File: config.mk
export PLATFORM = asap7
export DESIGN_NAME = uart_tx_flat
export DESIGN_NICKNAME = d
export VERILOG_FILES = /design/src/rtl/uart_pkg.sv /design/src/rtl/uart_tx_if.sv /design/src/rtl/uart_baud_tick.sv /design/src/rtl/uart_tx.sv /design/src/flat_wrapper.sv
export SDC_FILE = /design/constraint.sdc
export NUM_CORES = 1
export LEC_CHECK = 0
export ABC_CLOCK_PERIOD_IN_PS = 270
export BUFFER_PORTS_ARGS = -buffer_cell BUFx4_ASAP7_75t_R
export CAP_MARGIN = 20
export CORE_MARGIN = 1
export CORE_UTILIZATION = 40
export CORNER = TC
export DETAILED_ROUTE_END_ITERATION = 10
export SYNTH_ARGS = -nofsm -noshare
export SYNTH_HDL_FRONTEND = slang
export SYNTH_SLANG_ARGS = --single-unit
File: constraint.sdc
# times in ps, capacitances in fF
create_clock -name clk -period 270 [get_ports clk]
set_clock_uncertainty 15 [all_clocks]
set_input_delay 40.5 -clock clk [delete_from_list [all_inputs] [get_ports clk]]
set_output_delay 40.5 -clock clk [all_outputs]
set_load 2 [all_outputs]
File: src/rtl/uart_pkg.sv
// Shared UART types, parity encodings and baud helper.
// Imported by the transmitter and its baud tick generator.
package uart_pkg;

    typedef enum logic [2:0] {
        IDLE,
        START,
        DATA,
        PARITY,
        STOP
    } uart_tx_state_t;

    localparam int PARITY_NONE = 0;
    localparam int PARITY_EVEN = 1;
    localparam int PARITY_ODD  = 2;

    function automatic int baud_divider(
        input longint clk_freq,
        input longint baud_rate
    );
        return int'(clk_freq / baud_rate);
    endfunction

endpackage

File: src/rtl/uart_tx_if.sv
// Producer-side valid/ready word handshake for the UART transmitter.
// master: tx_data, tx_valid out / tx_ready in; slave: the reverse.
interface uart_tx_if #(
    parameter int DATA_BITS = 8
);
    logic [DATA_BITS-1:0] tx_data;
    logic                 tx_valid;
    logic                 tx_ready;

    modport master (
        output tx_data,
        output tx_valid,
        input  tx_ready
    );

    modport slave (
        input  tx_data,
        input  tx_valid,
        output tx_ready
    );
endinterface

File: src/rtl/uart_baud_tick.sv
// Bit-period tick: one-cycle pulse every DIVIDER clocks after restart.
// Ports: clk, reset (sync, active high), restart in; tick out.
module uart_baud_tick #(
    parameter int DIVIDER = 10
) (
    input  logic clk,
    input  logic reset,
    input  logic restart,
    output logic tick
);
    localparam int CW = (DIVIDER > 1) ? $clog2(DIVIDER) : 1;
    localparam logic [CW-1:0] LAST = CW'(DIVIDER - 1);

    logic [CW-1:0] cnt_q;
    logic [CW-1:0] cnt_d;

    always_comb begin
        cnt_d = cnt_q + CW'(1);
        if (restart || cnt_q == LAST) begin
            cnt_d = '0;
        end
    end

    always_ff @(posedge clk) begin
        if (reset) begin
            cnt_q <= '0;
        end else begin
            cnt_q <= cnt_d;
        end
    end

    // Count 0 lands on the first cycle after restart, so the
    // tick marks the last cycle of a full DIVIDER-clock period.
    assign tick = (cnt_q == LAST);

endmodule

File: src/rtl/uart_tx.sv
// UART transmitter: start, LSB-first data, optional parity, stop bits.
// Ports: clk, reset, bus (slave handshake), tx_serial, tx_busy, tx_done.
module uart_tx
    import uart_pkg::*;
#(
    parameter int CLK_FREQUENCY = 100_000_000,
    parameter int BAUD_RATE     = 115200,
    parameter int DATA_BITS     = 8,
    parameter int PARITY_MODE   = 0,
    parameter int STOP_BITS     = 1
) (
    input  logic     clk,
    input  logic     reset,
    uart_tx_if.slave bus,
    output logic     tx_serial,
    output logic     tx_busy,
    output logic     tx_done
);
    localparam int BAUD_DIVIDER = baud_divider(CLK_FREQUENCY, BAUD_RATE);
    localparam int BW = $clog2(DATA_BITS + 1);
    localparam logic [BW-1:0] LAST_DATA = BW'(DATA_BITS - 1);
    localparam logic [BW-1:0] LAST_STOP = BW'(STOP_BITS - 1);

    if (BAUD_DIVIDER < 2) begin : g_bad_baud
        $error("uart_tx: BAUD_DIVIDER must be at least 2");
    end
    if (STOP_BITS != 1 && STOP_BITS != 2) begin : g_bad_stop
        $error("uart_tx: STOP_BITS must be 1 or 2");
    end
    if (PARITY_MODE > 2) begin : g_bad_parity
        $error("uart_tx: PARITY_MODE must be 0, 1 or 2");
    end

    uart_tx_state_t       state_q, state_d;
    logic [DATA_BITS-1:0] shift_q, shift_d;
    logic [BW-1:0]        bit_cnt_q, bit_cnt_d;
    logic                 parity_q, parity_d;
    logic                 serial_q, serial_d;
    logic                 ready_q, ready_d;
    logic                 busy_q, busy_d;
    logic                 done_q, done_d;

    logic handshake;
    logic tick;

    // ready_q is high exactly in IDLE, so it doubles as the state qualifier.
    assign handshake = bus.tx_valid && ready_q;

    uart_baud_tick #(
        .DIVIDER(BAUD_DIVIDER)
    ) u_tick (
        .clk    (clk),
        .reset  (reset),
        .restart(handshake),
        .tick   (tick)
    );

    always_comb begin
        state_d   = state_q;
        shift_d   = shift_q;
        bit_cnt_d = bit_cnt_q;
        parity_d  = parity_q;
        serial_d  = serial_q;
        ready_d   = ready_q;
        busy_d    = busy_q;
        done_d    = 1'b0;

        unique case (state_q)
            IDLE: begin
                serial_d = 1'b1;
                ready_d  = 1'b1;
                busy_d   = 1'b0;
                if (handshake) begin
                    state_d   = START;
                    shift_d   = bus.tx_data;
                    bit_cnt_d = '0;
                    parity_d  = (PARITY_MODE == PARITY_ODD) ?
                                ~(^bus.tx_data) : ^bus.tx_data;
                    serial_d  = 1'b0;
                    ready_d   = 1'b0;
                    busy_d    = 1'b1;
                end
            end
            START: begin
                if (tick) begin
                    state_d   = DATA;
                    bit_cnt_d = '0;
                    serial_d  = shift_q[0];
                    shift_d   = shift_q >> 1;
                end
            end
            DATA: begin
                if (tick) begin
                    if (bit_cnt_q == LAST_DATA) begin
                        bit_cnt_d = '0;
                        if (PARITY_MODE != PARITY_NONE) begin
                            state_d  = PARITY;
                            serial_d = parity_q;
                        end else begin
                            state_d  = STOP;
                            serial_d = 1'b1;
                        end
                    end else begin
                        bit_cnt_d = bit_cnt_q + BW'(1);
                        serial_d  = shift_q[0];
                        shift_d   = shift_q >> 1;
                    end
                end
            end
            PARITY: begin
                if (tick) begin
                    state_d   = STOP;
                    bit_cnt_d = '0;
                    serial_d  = 1'b1;
                end
            end
            STOP: begin
                if (tick) begin
                    if (bit_cnt_q == LAST_STOP) begin
                        state_d   = IDLE;
                        bit_cnt_d = '0;
                        serial_d  = 1'b1;
                        ready_d   = 1'b1;
                        busy_d    = 1'b0;
                        done_d    = 1'b1;
                    end else begin
                        bit_cnt_d = bit_cnt_q + BW'(1);
                    end
                end
            end
            default: begin
                state_d  = IDLE;
                serial_d = 1'b1;
                ready_d  = 1'b1;
                busy_d   = 1'b0;
            end
        endcase
    end

    always_ff @(posedge clk) begin
        if (reset) begin
            state_q   <= IDLE;
            shift_q   <= '0;
            bit_cnt_q <= '0;
            parity_q  <= 1'b0;
            serial_q  <= 1'b1;
            ready_q   <= 1'b1;
            busy_q    <= 1'b0;
            done_q    <= 1'b0;
        end else begin
            state_q   <= state_d;
            shift_q   <= shift_d;
            bit_cnt_q <= bit_cnt_d;
            parity_q  <= parity_d;
            serial_q  <= serial_d;
            ready_q   <= ready_d;
            busy_q    <= busy_d;
            done_q    <= done_d;
        end
    end

    assign bus.tx_ready = ready_q;
    assign tx_serial    = serial_q;
    assign tx_busy      = busy_q;
    assign tx_done      = done_q;

endmodule

File: src/flat_wrapper.sv
// flat-port wrapper written by rule: the top's interface ports become plain ports
module uart_tx_flat import uart_pkg::*;
#(
    parameter int CLK_FREQUENCY = 100_000_000,
    parameter int BAUD_RATE     = 115200,
    parameter int DATA_BITS     = 8,
    parameter int PARITY_MODE   = 0,
    parameter int STOP_BITS     = 1
)
  (clk, reset, tx_serial, tx_busy, tx_done, bus_tx_data, bus_tx_valid, bus_tx_ready);
  uart_tx_if #(.DATA_BITS(DATA_BITS)) bus_i ();
  input  logic clk;
  input  logic reset;
  output logic tx_serial;
  output logic tx_busy;
  output logic tx_done;
  input wire logic [$bits(bus_i.tx_data)-1:0] bus_tx_data;
  input wire logic [$bits(bus_i.tx_valid)-1:0] bus_tx_valid;
  output wire logic [$bits(bus_i.tx_ready)-1:0] bus_tx_ready;
  assign bus_i.tx_data = bus_tx_data;
  assign bus_i.tx_valid = bus_tx_valid;
  assign bus_tx_ready = bus_i.tx_ready;
  uart_tx #(.CLK_FREQUENCY(CLK_FREQUENCY), .BAUD_RATE(BAUD_RATE), .DATA_BITS(DATA_BITS), .PARITY_MODE(PARITY_MODE), .STOP_BITS(STOP_BITS)) u_core (.clk(clk), .reset(reset), .bus(bus_i), .tx_serial(tx_serial), .tx_busy(tx_busy), .tx_done(tx_done));
endmodule
File: asap7_excerpts/config.mk
# Some lines of asap7/config.mk
# A value set with ?= is a default, which the design's own settings replace.
export DONT_USE_CELLS          = *x1p*_ASAP7* *xp*_ASAP7*
export DONT_USE_CELLS          += SDF* ICG*
export PLACE_DENSITY ?= 0.60
export MIN_ROUTING_LAYER       ?= M2
export MIN_CLK_ROUTING_LAYER   ?= M4
export MAX_ROUTING_LAYER       ?= M7
File: asap7_excerpts/tech.lef
# Some lines of asap7/lef/asap7_tech_1x_201209.lef
LAYER M1
  TYPE ROUTING ;
  DIRECTION VERTICAL ;
  PITCH 0.036 ;
  WIDTH 0.018 ;
END M1
LAYER M2
  TYPE ROUTING ;
  DIRECTION HORIZONTAL ;
  WIDTH 0.018 ;
  PITCH 0.045 0.036 ;
END M2
LAYER M3
  TYPE ROUTING ;
  DIRECTION VERTICAL ;
  PITCH 0.036 ;
  WIDTH 0.018 ;
END M3
LAYER M4
  TYPE ROUTING ;
  DIRECTION HORIZONTAL ;
  PITCH 0.048 ;
  WIDTH 0.024 ;
END M4
LAYER M5
  TYPE ROUTING ;
  DIRECTION VERTICAL ;
  PITCH 0.048 ;
  WIDTH 0.024 ;
END M5
LAYER M6
  TYPE ROUTING ;
  DIRECTION HORIZONTAL ;
  PITCH 0.064 ;
  WIDTH 0.032 ;
END M6
LAYER M7
  TYPE ROUTING ;
  DIRECTION VERTICAL ;
  PITCH 0.064 ;
  WIDTH 0.032 ;
  TYPE ROUTING ;
  DIRECTION VERTICAL ;
END M7
# Some lines of asap7/lef/asap7sc7p5t_28_R_1x_220121a.lef
SITE asap7sc7p5t
  CLASS CORE ;
  SIZE 0.054 BY 0.270 ;
END asap7sc7p5t
File: asap7_excerpts/setRC.tcl
# Some lines of asap7/setRC.tcl
# kohm/um and fF/um, for estimates until the routed wires are extracted.
set_layer_rc -layer M2 -resistance 4.62311E-02 -capacitance 1.84542E-01
set_layer_rc -layer M3 -resistance 3.63251E-02 -capacitance 1.53955E-01
set_layer_rc -layer M4 -resistance 2.03083E-02 -capacitance 1.89434E-01
set_layer_rc -layer M5 -resistance 1.93005E-02 -capacitance 1.71593E-01
set_layer_rc -layer M6 -resistance 1.18619E-02 -capacitance 1.76146E-01
set_layer_rc -layer M7 -resistance 1.25311E-02 -capacitance 1.47030E-01
set_wire_rc -signal -resistance 3.23151E-02 -capacitance 1.73323E-01
set_wire_rc -clock -resistance 5.13971E-02 -capacitance 1.44549E-01
File: asap7_excerpts/cells.lib
/* Parts of the Liberty data used for synthesis and timing (excerpt, values as in the source). It
   holds, for a selection of cell families, the type with the most total area after synthesis of run
   1. Some cells of the worst setup path after synthesis of run 1 are included. Some of that path's
   arcs have their delay table, with only the index points near the path's slews and loads. Of an
   arc's conditions, only those that set its delay on the path are kept. Further tables are
   examples, with their first few index points only. All files have the units and conditions of the
   first. Everything else is left out. */
/* asap7/lib/NLDM/asap7sc7p5t_AO_RVT_TT_nldm_211120.lib.gz */
library (asap7sc7p5t_AO_RVT_TT_nldm_211120) {
  delay_model : table_lookup;
  capacitive_load_unit (1,ff);
  leakage_power_unit : "1pW";
  time_unit : "1ps";
  voltage_unit : "1V";
  nom_temperature : 25;
  nom_voltage : 0.7;
  operating_conditions (PVT_0P7V_25C) {
    process : 1;
    temperature : 25;
    voltage : 0.7;
  }
  cell (AOI211x1_ASAP7_75t_R) {
    area : 0.17496;
    leakage_power () {
      value : 89.8689;
    }
    pin (Y) {
      direction : output;
      function : "(!A1 * !B * !C) + (!A2 * !B * !C)";
      max_capacitance : 46.08;
    }
    pin (A1) {
      direction : input;
      capacitance : 0.821352;
    }
    pin (A2) {
      direction : input;
      capacitance : 0.905058;
    }
    pin (B) {
      direction : input;
      capacitance : 0.880672;
    }
    pin (C) {
      direction : input;
      capacitance : 0.96419;
    }
  }
}
/* asap7/lib/NLDM/asap7sc7p5t_SEQ_RVT_TT_nldm_220123.lib */
library (asap7sc7p5t_SEQ_RVT_TT_nldm_220123) {
  lu_table_template (delay_template_7x7) {
    variable_1 : input_net_transition;
    variable_2 : total_output_net_capacitance;
  }
  power_lut_template (passive_power_template_7x1) {
    variable_1 : input_transition_time;
  }
  cell (DFFHQNx1_ASAP7_75t_R) {
    area : 0.2916;
    leakage_power () {
      value : 229.737;
    }
    pin (QN) {
      direction : output;
      function : "IQN";
      max_capacitance : 46.08;
      timing () {
        related_pin : "CLK";
        timing_sense : non_unate;
        timing_type : rising_edge;
        cell_fall (delay_template_7x7) {
          index_1 ("5, 10, 20");
          index_2 ("1.44, 2.88, 5.76");
          values ( \
            "50.6291, 58.9449, 71.3712", \
            "52.3665, 60.6831, 73.1098", \
            "55.6394, 63.9543, 76.3841" \
          );
        }
      }
    }
    pin (CLK) {
      direction : input;
      capacitance : 0.474736;
      internal_power () {
        when : "(!D * !QN)";
        fall_power (passive_power_template_7x1) {
          index_1 ("5, 10");
          values ( \
            "0.573837, 0.570405" \
          );
        }
      }
    }
    pin (D) {
      direction : input;
      capacitance : 0.558822;
    }
    ff (IQN,IQNN) {
      clocked_on : "CLK";
      next_state : "!D";
    }
  }
}
/* asap7/lib/NLDM/asap7sc7p5t_SIMPLE_RVT_TT_nldm_211120.lib.gz */
library (asap7sc7p5t_SIMPLE_RVT_TT_nldm_211120) {
  lu_table_template (delay_template_7x7_x1) {
    variable_1 : input_net_transition;
    variable_2 : total_output_net_capacitance;
  }
  power_lut_template (power_template_7x7_x1) {
    variable_1 : input_transition_time;
    variable_2 : total_output_net_capacitance;
  }
  cell (AND2x2_ASAP7_75t_R) {
    area : 0.08748;
    pin (Y) {
      direction : output;
      function : "(A * B)";
      max_capacitance : 92.16;
      timing () {
        related_pin : "B";
        timing_sense : positive_unate;
        timing_type : combinational;
        cell_rise (delay_template_7x7_x1) {
          index_1 ("5, 10");
          index_2 ("1.44, 2.88");
          values ( \
            "19.3874, 22.9997", \
            "21.042, 24.6474" \
          );
        }
      }
    }
    pin (A) {
      direction : input;
      capacitance : 0.483326;
    }
    pin (B) {
      direction : input;
      capacitance : 0.526322;
    }
  }
  cell (AND4x2_ASAP7_75t_R) {
    area : 0.11664;
    leakage_power () {
      value : 141.391;
    }
    pin (Y) {
      direction : output;
      function : "(A * B * C * D)";
      max_capacitance : 92.16;
    }
    pin (A) {
      direction : input;
      capacitance : 0.594102;
    }
    pin (B) {
      direction : input;
      capacitance : 0.551155;
    }
    pin (C) {
      direction : input;
      capacitance : 0.548683;
    }
    pin (D) {
      direction : input;
      capacitance : 0.565816;
    }
  }
  cell (NAND2x1_ASAP7_75t_R) {
    area : 0.08748;
    leakage_power () {
      value : 91.2355;
    }
    pin (Y) {
      direction : output;
      function : "(!A) + (!B)";
      max_capacitance : 46.08;
      internal_power () {
        related_pin : "B";
        rise_power (power_template_7x7_x1) {
          index_1 ("5, 10");
          index_2 ("0.72, 1.44");
          values ( \
            "0.193895, 0.201608", \
            "0.186267, 0.19231" \
          );
        }
      }
    }
    pin (A) {
      direction : input;
      capacitance : 0.990183;
    }
    pin (B) {
      direction : input;
      capacitance : 0.990331;
    }
  }
  cell (OR3x1_ASAP7_75t_R) {
    area : 0.08748;
    pin (Y) {
      direction : output;
      function : "(A) + (B) + (C)";
      max_capacitance : 46.08;
      timing () {
        related_pin : "C";
        timing_sense : positive_unate;
        timing_type : combinational;
        cell_fall (delay_template_7x7_x1) {
          index_1 ("20, 40");
          index_2 ("1.44, 2.88, 5.76");
          values ( \
            "34.7543, 40.6799, 50.9759", \
            "38.4776, 44.4442, 54.7112" \
          );
        }
      }
    }
    pin (A) {
      direction : input;
      capacitance : 0.591509;
    }
    pin (B) {
      direction : input;
      capacitance : 0.553062;
    }
    pin (C) {
      direction : input;
      capacitance : 0.553348;
    }
  }
  cell (OR5x1_ASAP7_75t_R) {
    area : 0.11664;
    pin (Y) {
      direction : output;
      function : "(A) + (B) + (C) + (D) + (E)";
      max_capacitance : 46.08;
      timing () {
        related_pin : "A";
        timing_sense : positive_unate;
        timing_type : combinational;
        cell_fall (delay_template_7x7_x1) {
          index_1 ("40, 80");
          index_2 ("1.44, 2.88, 5.76");
          values ( \
            "49.4377, 56.6735, 68.7139", \
            "58.7202, 66.1094, 78.1715" \
          );
        }
      }
    }
    pin (A) {
      direction : input;
      capacitance : 0.516661;
    }
    pin (B) {
      direction : input;
      capacitance : 0.469667;
    }
    pin (C) {
      direction : input;
      capacitance : 0.468006;
    }
    pin (D) {
      direction : input;
      capacitance : 0.468636;
    }
    pin (E) {
      direction : input;
      capacitance : 0.505944;
    }
  }
  cell (XOR2x2_ASAP7_75t_R) {
    area : 0.16038;
    pin (Y) {
      direction : output;
      function : "(A * !B) + (!A * B)";
      max_capacitance : 92.16;
      timing () {
        related_pin : "B";
        timing_sense : negative_unate;
        timing_type : combinational;
        when : "A";
        cell_rise (delay_template_7x7_x1) {
          index_1 ("5, 10, 20");
          index_2 ("1.44, 2.88");
          values ( \
            "32.5345, 36.3248", \
            "34.2749, 38.0655", \
            "37.7394, 41.5295" \
          );
        }
      }
    }
    pin (A) {
      direction : input;
      capacitance : 0.920837;
    }
    pin (B) {
      direction : input;
      capacitance : 0.972031;
    }
  }
}
Word level (Yosys, flattened, before mapping):

Index checks and enable logic that the tools add are counted.

* register bits: 29
* input port bits: 11
* output and inout port bits: 4
* logic and storage cells: 77

* add/subtract/negate cells: 2
* equal/unequal tests: 15
* muxes and demuxes: 34
* bitwise gates (word level): 3
* reductions and logical operators: 15

Operators with widths (number)
* two-way mux 8 bit: 4
* two-way mux 4 bit: 6
* one-hot mux 8 bit (3 select lines): 1
* two-way mux 3 bit: 7
* one-hot mux 4 bit (4 select lines): 1
* one-hot mux 3 bit (5 select lines): 1
* AND reduction 5 bit: 3
* != test 2 x 1 -> 1 bit, second input constant: 7
* two-way mux 1 bit: 11
* adder 10 x 1 -> 10 bit, second input constant: 1
* equality test 10 bit, second input constant: 1
* AND reduction 7 bit: 1
* equality test 3 x 2 -> 1 bit, second input constant: 2
* one-hot mux 1 bit (3 select lines): 2
* OR reduction 3 bit: 2
* one-hot mux 1 bit (5 select lines): 1
* adder 4 x 1 -> 4 bit, second input constant: 1
* equality test 4 x 3 -> 1 bit, second input constant: 1
* zero test 4 bit: 1
* != test 2 bit, second input constant: 2
* nonzero test 4 bit: 1
* OR reduction 2 bit: 2
* equality test 3 x 1 -> 1 bit, second input constant: 1
* equality test 3 bit, second input constant: 1
* other kinds (6): 8

Depth between registers and ports, before layout:

Gate-level depths: netlist of run 1.

* word-level depth: 4
* gate-level depth with buffers: 7
* gate-level depth less buffers: 5

Hierarchy:

From an unflattened synthesis of run 1, not the netlist that was laid out.

* cell total of the unflattened synthesis: 186
* area, all modules: 24.917 sq um

Modules (own cells, without submodules)
* uart_tx: instances 1, cells an instance 138, area each 17.671 sq um, seq. area each 5.540 sq um
* uart_baud_tick: instances 1, cells an instance 48, area each 7.246 sq um, seq. area each 2.916 sq um

Worst setup path before layout of run 1:

Ideal clock, no wire load.

* path kind: reg-to-reg
* from: register u_core.u_tick.cnt_q[0]
* to: register u_core.u_tick.cnt_q[9]
* library setup time: 19.9 ps
* arrival: 253.7 ps
* data required time: 235.1 ps
* slack: -18.6 ps
* stages on the path, launching flop included: 6
* buffers on the path: 0
* period minus slack after synthesis: 288.6 ps
* cells stage by stage: DFFHQNx1 -> OR5x1 -> OR3x1 -> OR3x1 -> XOR2x2 -> AND2x2

* cells in the longest elaborated chain, start to end: 3
* elaborated cells on any way between the ends: 4
* those cells by class: 1 x add/sub; 1 x eq/ne; 2 x reduce/logical

Ends and longest elaborated chain
* from (decl): line uart_baud_tick.sv:14 `logic [CW-1:0] cnt_q;`
* from (signal assigned): line uart_baud_tick.sv:28 `cnt_q <= cnt_d;`
* parallel branches: the longest is 3 deep, another holds adder 10 x 1 -> 10 bit

Several ways; the timed one is not identified.
A chain may end at the register's enable or synchronous reset.

Final worst setup path of run 1:

* from: register u_core.state_q[1]
* to: register u_core.shift_q[3]

* cells in the longest elaborated chain, start to end: 3
* elaborated cells on any way between the ends: 10
* those cells by class: 6 x eq/ne; 1 x mux; 3 x reduce/logical

Ends and longest elaborated chain
* from (decl): line uart_tx.sv:34 `uart_tx_state_t state_q, state_d;`
* from (signal assigned): line uart_tx.sv:151 `state_q <= state_d;`
* equality test 3 x 2 -> 1 bit (tied with other cells): line uart_tx.sv:68 `unique case (state_q)`
* != test 2 x 1 -> 1 bit (no source line) (tied with other cells)
* AND reduction 5 bit (no source line)
* to (signal assigned): line uart_tx.sv:152 `shift_q <= shift_d;`
* to (decl): line uart_tx.sv:35 `logic [DATA_BITS-1:0] shift_q, shift_d;`

Several ways; a longest one is shown, not always the timed one.

The excerpt's cells in the synthesized netlist of run 1:

Instances and area
* DFFHQNx1: number 29, area of all instances 8.456 sq um
* NAND2x1: number 17, area of all instances 1.487 sq um
* AOI211x1: number 8, area of all instances 1.400 sq um
* AND4x2: number 8, area of all instances 0.933 sq um
* XOR2x2: number 4, area of all instances 0.642 sq um
* AND2x2: number 7, area of all instances 0.612 sq um
* OR3x1: number 6, area of all instances 0.525 sq um
* OR5x1: number 1, area of all instances 0.117 sq um
* other types (25): number 96, area of all instances 9.564 sq um
* total: number 176, area of all instances 23.736 sq um

Slew, load and delay along the worst setup path after synthesis of run 1:

Ideal clock, no wire load.

* path kind: reg-to-reg
* launch clock arrival: 0.0 ps

Arc by arc
* DFFHQNx1: timing arc CLK to QN, transitions rise to fall, slew at the input 0.0 ps, fanout 6, load 4.59 fF, cell delay 64.6 ps
* OR5x1: timing arc A to Y, transitions fall to fall, slew at the input 45.8 ps, fanout 4, load 2.60 fF, cell delay 56.6 ps
* OR3x1: timing arc C to Y, transitions fall to fall, slew at the input 29.9 ps, fanout 4, load 3.01 fF, cell delay 43.0 ps
* OR3x1: timing arc C to Y, transitions fall to fall, slew at the input 27.2 ps, fanout 2, load 1.51 fF, cell delay 36.4 ps
* XOR2x2: timing arc B to Y, transitions fall to rise, slew at the input 17.8 ps, fanout 1, load 0.53 fF, cell delay 34.6 ps
* AND2x2: timing arc B to Y, transitions rise to rise, slew at the input 8.9 ps, fanout 1, load 0.56 fF, cell delay 18.5 ps

* arrival: 253.7 ps
* data required time: 235.1 ps
* slack: -18.6 ps

==> results of run 1 <==
==> report_power, final <==
part           internal (mW)  total (mW)  switching (mW)
combinational         0.0673       0.134          0.0665
sequential             0.150       0.159         0.00905
clock                 0.0306      0.0758          0.0451
total                  0.248       0.368           0.121
==> Yosys cell counts (2+ instances only) <==
| cell | instances | share of area (%) |
|---|---|---|
| AND3x1 | 10 | 3.7 |
| NAND3x1 | 4 | 2.7 |
| OAI21x1 | 3 | 1.5 |
| BUFx3 | 3 | 1.1 |
| AO31x2 | 2 | 2.0 |
| INVx1 | 15 | 2.8 |
| NOR2x1 | 5 | 1.8 |
| XOR2x2 | 4 | 2.7 |
| AO21x1 | 10 | 3.7 |
| OA21x2 | 3 | 1.3 |
| BUFx6f | 5 | 3.1 |
| OR2x4 | 2 | 0.98 |
| OR3x1 | 6 | 2.2 |
| AND4x2 | 8 | 3.9 |
| DFFHQNx1 | 29 | 36 |
| AO33x2 | 2 | 1.2 |
| AND2x2 | 7 | 2.6 |
| NAND2x1 | 17 | 6.3 |
| NAND2x2 | 2 | 1.2 |
| OR2x2 | 9 | 3.3 |
| AND4x1 | 6 | 2.6 |
| AOI21x1 | 5 | 2.5 |
| AO22x1 | 2 | 1.1 |
| AOI211x1 | 8 | 5.9 |
==> state kept, by name, summed over array words and instances, names as in the netlist <==
| name | cells |
|---|---|
| u_core.tx_done | 1 |
| u_core.tx_serial | 1 |
| u_core.bus.tx_ready | 1 |
| u_core.u_tick.cnt_q | 10 |
| u_core.bit_cnt_q | 4 |
| u_core.shift_q | 8 |
| u_core.tx_busy | 1 |
| u_core.state_q | 3 |
==> metal layers <==
| layer | track usage, % | vias to the layer above | wire length (um) |
|---|---|---|---|
| M1 | - | 704 | - |
| M2 | 12.1 | 909 | 170 |
| M3 | 11.2 | 56 | 209 |
| M4 | 1.64 | 14 | 20 |
| M5 | 2.20 | 0 | 14 |
| M6 | 0 | 0 | 0 |
| M7 | 0 | - | 0 |
==> worst max-delay path: stages, from the launching register on <==
cell and delay (ps):
DFFHQNx1 66, BUFx3 26, XOR2x2 35, NAND2x2 11
BUFx6f 25, OR2x4 34, AND4x2 19, AOI211x1 15
==> final timing paths <==
path                          start                 to  slack (ps)
hold reg to reg   u_core.shift_q[0]  u_core.shift_q[0]          43
hold / removal       bus_tx_data[7]  u_core.shift_q[7]          15
setup / recovery  u_core.state_q[1]  u_core.shift_q[3]           6
setup reg to reg  u_core.state_q[1]  u_core.shift_q[3]           6
==> area by class of cell <==
type	count	share of cell area, %
clock buffers	7	1.89
multi-input cells	122	46.1
inverters	16	2.43
flip-flops and latches	29	28.8
clock inverters	1	0.248
well taps	56	5.56
repair buffers	45	15.0
==> timing repair <==
action                     CTS  global route
setup endpoints to repair    8            10
hold endpoints to repair     6             0
resized for setup            1             1
pin swaps                    0             2
hold buffers                 1             0
setup buffers                1             4
==> per-stage QoR <==
step	total power [mW]	std cells
CTS	0.363	272
global placement	0.289	262
detailed placement	0.290	262
floorplan	0.273	176
finish	0.368	276
global route	0.380	276
==> cell families (layout without fill, tap and decap cells) <==
| logic type | after synthesis | count (layout) | share of synthesized area (%) |
|---|---|---|---|
| buffers and inverters | 25 | 69 | 7.49 |
| xor gates and xnor gates | 5 | 5 | 3.38 |
| DFF | 29 | 29 | 35.6 |
| and+or+nand+nor | 79 | 79 | 32.8 |
| AOI/OAI and AO/OA | 38 | 38 | 20.7 |
==> flow_summary_export.csv, run 1 <==
group,metric,value,unit
global_route,grt_max_degree,17,
clock_network,path_clk_slew,31,ps
die,start_util,40.9,%
cells_and_area,multi_input_area,13.5,um2
clock_network,clockBufferDepth,2,
global_route,grt_usage,5.58,%
yosys,synthArstFlopShare,0,%
routing,avgRoutedWirePerCell,1.50,um
placed_design,io_buffers,14,
yosys,syn-num-nets,187,
clock_network,htreeDepth,2,
global_route,grt_overflow,0,
yosys,syn_area_per_cell,0.135,um2
cells_and_area,final_cell_mix,"29 x DFFHQNx1, 25 x BUFx3, 17 x NAND2x1",
cells_and_area,synthToLayoutAreaGrowth,23.8,%
routing,drt_iter0_markers,45,
sta,worst_slack,5.69,ps
cells_and_area,final_common_cell,"DFFHQNx1",
setup_path,path_class,"reg -> reg",
die,die_height,9.70,um
die,core,58.0,um2
routing,drtPass1Iterations,3,
routing,vias_per_cell,6.10,
cells_and_area,drive_above_1_share,44.5,%
placed_design,pre_cts_ws,-13.4,ps
routing,num_vias,1683,
cells_and_area,nNetsFinal,230,
sta,hold-worst-slack,14.9,ps
clock_network,clockRootBuffer,"BUFx2",
sta,finalHoldViolations,0,
clock_network,cts.sinks,29,
routing,totalWireLength,414,um
yosys,synth_top_flop_cell,"DFFHQNx1",
global_route,grt_pass1_wl,698,um
placed_design,hpwlAfterDp,320,um
sta,fmax,3780,MHz
die,die_area,94.1,um2
die,die_w,9.70,um
sta,maxSlewHeadroom,80.9,%
placed_design,dpl_cell_area,28.1,um2
clock_network,cts_inserted_buffers,5,
setup_path,end_kind,"flop",
die,row_count,28,
yosys,syn_area,23.7,um2
pwr,power.leakage,27.8,nW
cells_and_area,fillers,283,
flow_run,maxCapViolCount,0,
sta,slew_violations,0,
yosys,ys_seq_area_share,35.6,%
sta,timing.final.crit_share,97.9,%
pwr,ir_worst_vdd,2370,uV
global_route,grt_pass1_vias,1630,
cells_and_area,fin_util,50.7,%
setup_path,arrival,286,ps
setup_path,r2r_cells,7,
pwr,powerDensity,12500,mW/mm2
cells_and_area,antenna_cells,0,
cells_and_area,regArea,8.46,um2
sta,setup_viol,0,
yosys,netlist_instances,176,
yosys,ys_ff_latch,29,
hold_path,min_path_cells,3,
setup_path,cp_data_required_time,291,ps
sta,tightest_slew,61.2,ps
clock_network,cts_tree,"done",
sta,fin_crit,264,ps
sta,rsz0062_at_grt,"false",
clock_network,clk_latency,50,ps
routing,post-route-drc-count,0,
hold_path,hp-class,"in -> reg",
yosys,yosys_warnings,1,
cells_and_area,final_area,29.4,um2
setup_path,startpoint_type,"flop",
yosys,ys_types,33,
routing,postRouteAntennaNets,0,
sta,fin_tns_setup,0,ps
die,io_pins,15,
placed_design,gp_congestion,0.529,
setup_path,worst-path-max-fanout,16,
outcome,status,"completed",
No activity file was read; power rests on OpenSTA's default activity.
==> run 2: changes to the inputs <==
--- a/config.mk
+++ b/config.mk
@@ -12,6 +12,8 @@
 export CORE_UTILIZATION = 40
 export CORNER = TC
 export DETAILED_ROUTE_END_ITERATION = 10
+export PLACE_DENSITY = 0.68
+export SETUP_SLACK_MARGIN = 30.0
 export SYNTH_ARGS = -nofsm -noshare
 export SYNTH_HDL_FRONTEND = slang
 export SYNTH_SLANG_ARGS = --single-unit
==> run 2 against run 1 <==
Net effect:
- maximum frequency increased by 1.9%
- die area unchanged
- first-iteration DRC count decreased by 62%
- worst hold slack got worse by 5.6 ps
- sequential share of layout area decreased by 2.1 points
- register-to-register slack improved by 5 ps
- largest cell class unchanged
- total power increased by 11%
- final area increased by 8.1%
==> flow_summary_export.csv, run 2 (synthesis gave the netlist of run 1 again) <==
group,metric,value,unit
sta,fin_crit,259,ps
routing,routedLengthm2,184,um
sta,hold-worst-slack,9.33,ps
clock_network,path_clk_slew,31,ps
global_route,grt_max_degree,11,
cells_and_area,final_common_cell,"BUFx3",
sta,tightest_slew,66.9,ps
cells_and_area,fin_util,54.8,%
die,die_height,9.70,um
sta,rsz0062_at_grt,"true",
clock_network,clockRootBuffer,"BUFx2",
routing,post-route-drc-count,0,
routing,dr_wl_m3,222,um
placed_design,pre_cts_ws,4.83,ps
clock_network,cts_inserted_buffers,5,
die,start_util,40.9,%
cells_and_area,reg_top3,"u_core.u_tick.cnt_q: 10 flops, u_core.shift_q: 8 flops, u_core.bit_cnt_q: 4 flops",
setup_path,arrival,285,ps
routing,drtPass1Iterations,4,
clock_network,cts_tree,"done",
pwr,ir_worst_vdd,3090,uV
routing,routed.top_layer,"M5",
die,core,58.0,um2
sta,worst_slack,10.7,ps
clock_network,htreeDepth,2,
hold_path,hp-class,"in -> reg",
routing,num_vias,1809,
pwr,power.leakage,32.7,nW
sta,maxSlewHeadroom,79.1,%
sta,timing.final.crit_share,96.0,%
routing,vias_per_cell,6.17,
cells_and_area,largest-register,"u_core.u_tick.cnt_q",
placed_design,gp_congestion,0.500,
clock_network,clockBufferDepth,2,
setup_path,cp_data_required_time,296,ps
cells_and_area,final_cell_mix,"37 x BUFx3, 28 x DFFHQNx1, 17 x NAND2x1",
placed_design,io_buffers,14,
cells_and_area,fin_cells,293,
routing,totalWireLength,456,um
die,die_w,9.70,um
pwr,powerDensity,12800,mW/mm2
cells_and_area,fillers,299,
pwr,power,407,uW
cells_and_area,largest_reg_flops,10,
global_route,grt_overflow,0,
global_route,grt_usage,6.06,%
die,row_count,28,
cells_and_area,antenna_cells,0,
setup_path,end_kind,"flop",
cells_and_area,drive_above_1_share,51.1,%
sta,setup_viol,0,
global_route,grt_pass1_vias,1725,
routing,drt_iter0_markers,17,
die,die_area,94.1,um2
setup_path,worst-path-max-fanout,3,
routing,wl_m4,31,um
outcome,status,"completed",
routing,postRouteAntennaNets,0,
clock_network,cts.sinks,29,
sta,slew_violations,0,
placed_design,hpwlAfterDp,303,um
cells_and_area,synthToLayoutAreaGrowth,33.8,%
sta,fmax,3860,MHz
sta,finalHoldViolations,0,
die,io_pins,15,
placed_design,dp.cells,264,
cells_and_area,nNetsFinal,247,
setup_path,path_class,"reg -> reg",
setup_path,startpoint_type,"flop",
routing,avgRoutedWirePerCell,1.56,um
clock_network,clk_latency,51,ps
flow_run,maxCapViolCount,0,
global_route,grt_pass1_wl,749,um
==> run 2: cell type report <==
cell class                 count  area [um2]  share of cell area, %
tap                           56        1.63                   5.14
inverter                      16       0.758                   2.39
timing repair buffer          61        5.98                   18.8
sequential                    29        8.47                   26.7
multi-input combinational    123        14.1                   44.3
clock buffer                   8       0.846                   2.66
==> run 2: routing by layer <==
metal  vias to the layer above  global-route usage, %
M4                          20                   1.39
M1                         739                      -
M2                         972                   13.8
M5                           0                   2.73
M3                          78                   11.7
M7                           -                      0
M6                           0                      0
==> run 2: per-stage QoR <==
step / TNS [ps] / instance area (um2)
finish: 0 / 31.8
global route: 0 / 31.8
CTS: 0 / 31.2
detailed placement: 0 / 28.5
global placement: 0 / 28.5
floorplan: -58.3 / 24.1
==> run 2: worst paths after layout <==
kind | startpoint | endpoint | slack, ps | cells after the start
worst max register to register | u_core.u_tick.cnt_q[1] | u_core.u_tick.cnt_q[9] | 11 | 5
worst max-delay path | u_core.u_tick.cnt_q[1] | u_core.u_tick.cnt_q[9] | 11 | 5
worst min-delay path | reset | u_core.state_q[0] | 9 | 3
worst min register to register | u_core.shift_q[1] | u_core.shift_q[1] | 44 | 1
==> run 2: worst max-delay path, cell delays in order (launching register included) <==
cell      delay [ps]
DFFHQNx1          62
OR5x1             51
OR3x1             35
OR3x1             34
XOR2x2            35
AND2x2            19
==> run 2: power breakdown <==
| part | internal (mW) | leakage [nW] | switching, mW | total [mW] |
|---|---|---|---|---|
| sequential | 0.150 | 6.49 | 0.00873 | 0.159 |
| clock | 0.0532 | 1.02 | 0.0457 | 0.0990 |
| combinational | 0.0777 | 25.1 | 0.0721 | 0.150 |
==> run 2: repair_timing <==
action	4_1_cts	5_1_grt
resized for setup	7	4
setup buffers	13	4
pin swaps	21	16
endpoints found under the setup margin	19	23
endpoints found under the hold margin	1	0
cloned	2	1
hold buffers	1	0
==> run 3: changes to the inputs <==
--- a/config.mk
+++ b/config.mk
@@ -9,10 +9,10 @@
 export BUFFER_PORTS_ARGS = -buffer_cell BUFx4_ASAP7_75t_R
 export CAP_MARGIN = 20
 export CORE_MARGIN = 1
-export CORE_UTILIZATION = 40
+export CORE_UTILIZATION = 53
 export CORNER = TC
 export DETAILED_ROUTE_END_ITERATION = 10
-export PLACE_DENSITY = 0.68
+export PLACE_DENSITY = 0.84
 export SETUP_SLACK_MARGIN = 30.0
 export SYNTH_ARGS = -nofsm -noshare
 export SYNTH_HDL_FRONTEND = slang
==> run 3 against run 2 <==
Net effect:
- non-clock buffer count is 7 lower
- critical endpoint is now u_core.shift_q[3]
- highest routed layer unchanged
- worst setup slack worse by 2.8 ps
- clock power is 28% lower
- count of clock-buffer cells in the layout is 1 lower
- final cell count is 5.5% lower
==> flow_summary_export.csv, run 3 (synthesis gave the netlist of run 1 again) <==
group,metric,value,unit
pwr,power.leakage,30.2,nW
cells_and_area,reg_top3,"u_core.u_tick.cnt_q: 10 flops, u_core.shift_q: 8 flops, u_core.bit_cnt_q: 4 flops",
clock_network,cts.sinks,29,
placed_design,pre_cts_ws,0.810,ps
placed_design,io_buffers,14,
cells_and_area,largest-register,"u_core.u_tick.cnt_q",
global_route,grt_overflow,0,
routing,num_vias,1790,
die,row_count,24,
die,start_util,55.1,%
setup_path,arrival,292,ps
clock_network,clockBufferDepth,2,
cells_and_area,final_cell_mix,"34 x BUFx3, 29 x DFFHQNx1, 16 x NAND2x1",
cells_and_area,synthToLayoutAreaGrowth,28.6,%
routing,post-route-drc-count,0,
sta,fmax,3820,MHz
placed_design,dp.cells,253,
routing,vias_per_cell,6.46,
routing,postRouteAntennaNets,0,
cells_and_area,fin_cells,277,
sta,worst_slack,7.91,ps
routing,wl_m4,32,um
die,die_height,8.69,um
setup_path,end_kind,"flop",
cells_and_area,antenna_cells,0,
setup_path,path_class,"reg -> reg",
clock_network,htreeDepth,2,
cells_and_area,nNetsFinal,240,
pwr,powerDensity,12400,mW/mm2
global_route,grt_pass1_wl,759,um
setup_path,worst-path-max-fanout,7,
sta,rsz0062_at_grt,"true",
hold_path,hp-class,"in -> reg",
cells_and_area,largest_reg_flops,10,
routing,avgRoutedWirePerCell,1.65,um
die,io_pins,15,
sta,slew_violations,0,
clock_network,clockRootBuffer,"BUFx2",
cells_and_area,final_common_cell,"BUFx3",
die,die_w,8.69,um
cells_and_area,fin_util,70.9,%
sta,hold-worst-slack,6.86,ps
setup_path,cp_data_required_time,299,ps
die,die_area,75.6,um2
pwr,ir_worst_vdd,2450,uV
routing,routed.top_layer,"M5",
sta,maxSlewHeadroom,79.9,%
placed_design,hpwlAfterDp,311,um
cells_and_area,drive_above_1_share,48.9,%
clock_network,cts_inserted_buffers,5,
sta,fin_tns_setup,0,ps
clock_network,cts_tree,"done",
setup_path,startpoint_type,"flop",
flow_run,maxCapViolCount,0,
sta,fin_crit,262,ps
routing,dr_wl_m3,244,um
sta,setup_viol,0,
routing,routedLengthm2,161,um
clock_network,path_clk_slew,27,ps
clock_network,clk_latency,50,ps
sta,timing.final.crit_share,97.1,%
die,core,43.0,um2
global_route,grt_max_degree,17,
outcome,status,"completed",
routing,drtPass1Iterations,4,
routing,totalWireLength,458,um
global_route,grt_pass1_vias,1780,
sta,tightest_slew,64.3,ps
placed_design,gp_congestion,0.547,
routing,drt_iter0_markers,22,
sta,finalHoldViolations,0,
global_route,grt_usage,7.62,%
[run 3: through the flow]
stage	cell area, um2	power (mW)
floorplan	24.1	0.277
global placement	28.0	0.291
detailed placement	28.0	0.293
CTS	29.7	0.369
global route	30.5	0.388
finish	30.5	0.377
[run 3: final timing paths]
check / from / cells after the start / slack, ps / endpoint
hold reg to reg: u_core.shift_q[4] / 1 / 46 / u_core.shift_q[4]
setup reg to reg: u_core.bit_cnt_q[2] / 5 / 8 / u_core.shift_q[3]
setup / recovery: u_core.bit_cnt_q[2] / 5 / 8 / u_core.shift_q[3]
hold / removal: reset / 3 / 7 / u_core.bit_cnt_q[0]
[run 3: layout make-up]
class / count / area (um2)
Tap cell: 48 / 1.40
Inverter: 16 / 0.758
Fill cell: 193 / 12.5
Clock buffer: 7 / 0.554
Multi-Input combinational cell: 123 / 14.2
Timing Repair Buffer: 54 / 5.21
Sequential cell: 29 / 8.46
[run 3: critical path, stage by stage, from the launching register on]
cell and delay, ps:
DFFHQNx1 61, OR3x1 39, OR3x1 36, OA211x2 51
NAND2x2 31, AOI211x1 22
[run 3: timing repair]
action | 4_1_cts | 5_1_grt
endpoints found under the setup margin | 20 | 24
pin swaps | 24 | 11
setup buffers | 9 | 5
hold buffers | 1 | 0
cloned | 1 | 1
resized for setup | 3 | 5
endpoints found under the hold margin | 1 | 0
[run 3: report_power, final]
part | internal (mW) | switching [mW]
Sequential | 0.150 | 0.00970
Combinational | 0.0748 | 0.0717
Clock | 0.0292 | 0.0421
[run 3: layer usage]
layer,track usage (%),vias to the layer above
M1,-,724
M2,15.2,947
M3,16.6,93
M4,2.11,26
M5,2.83,0
M6,0,0
M7,0,-
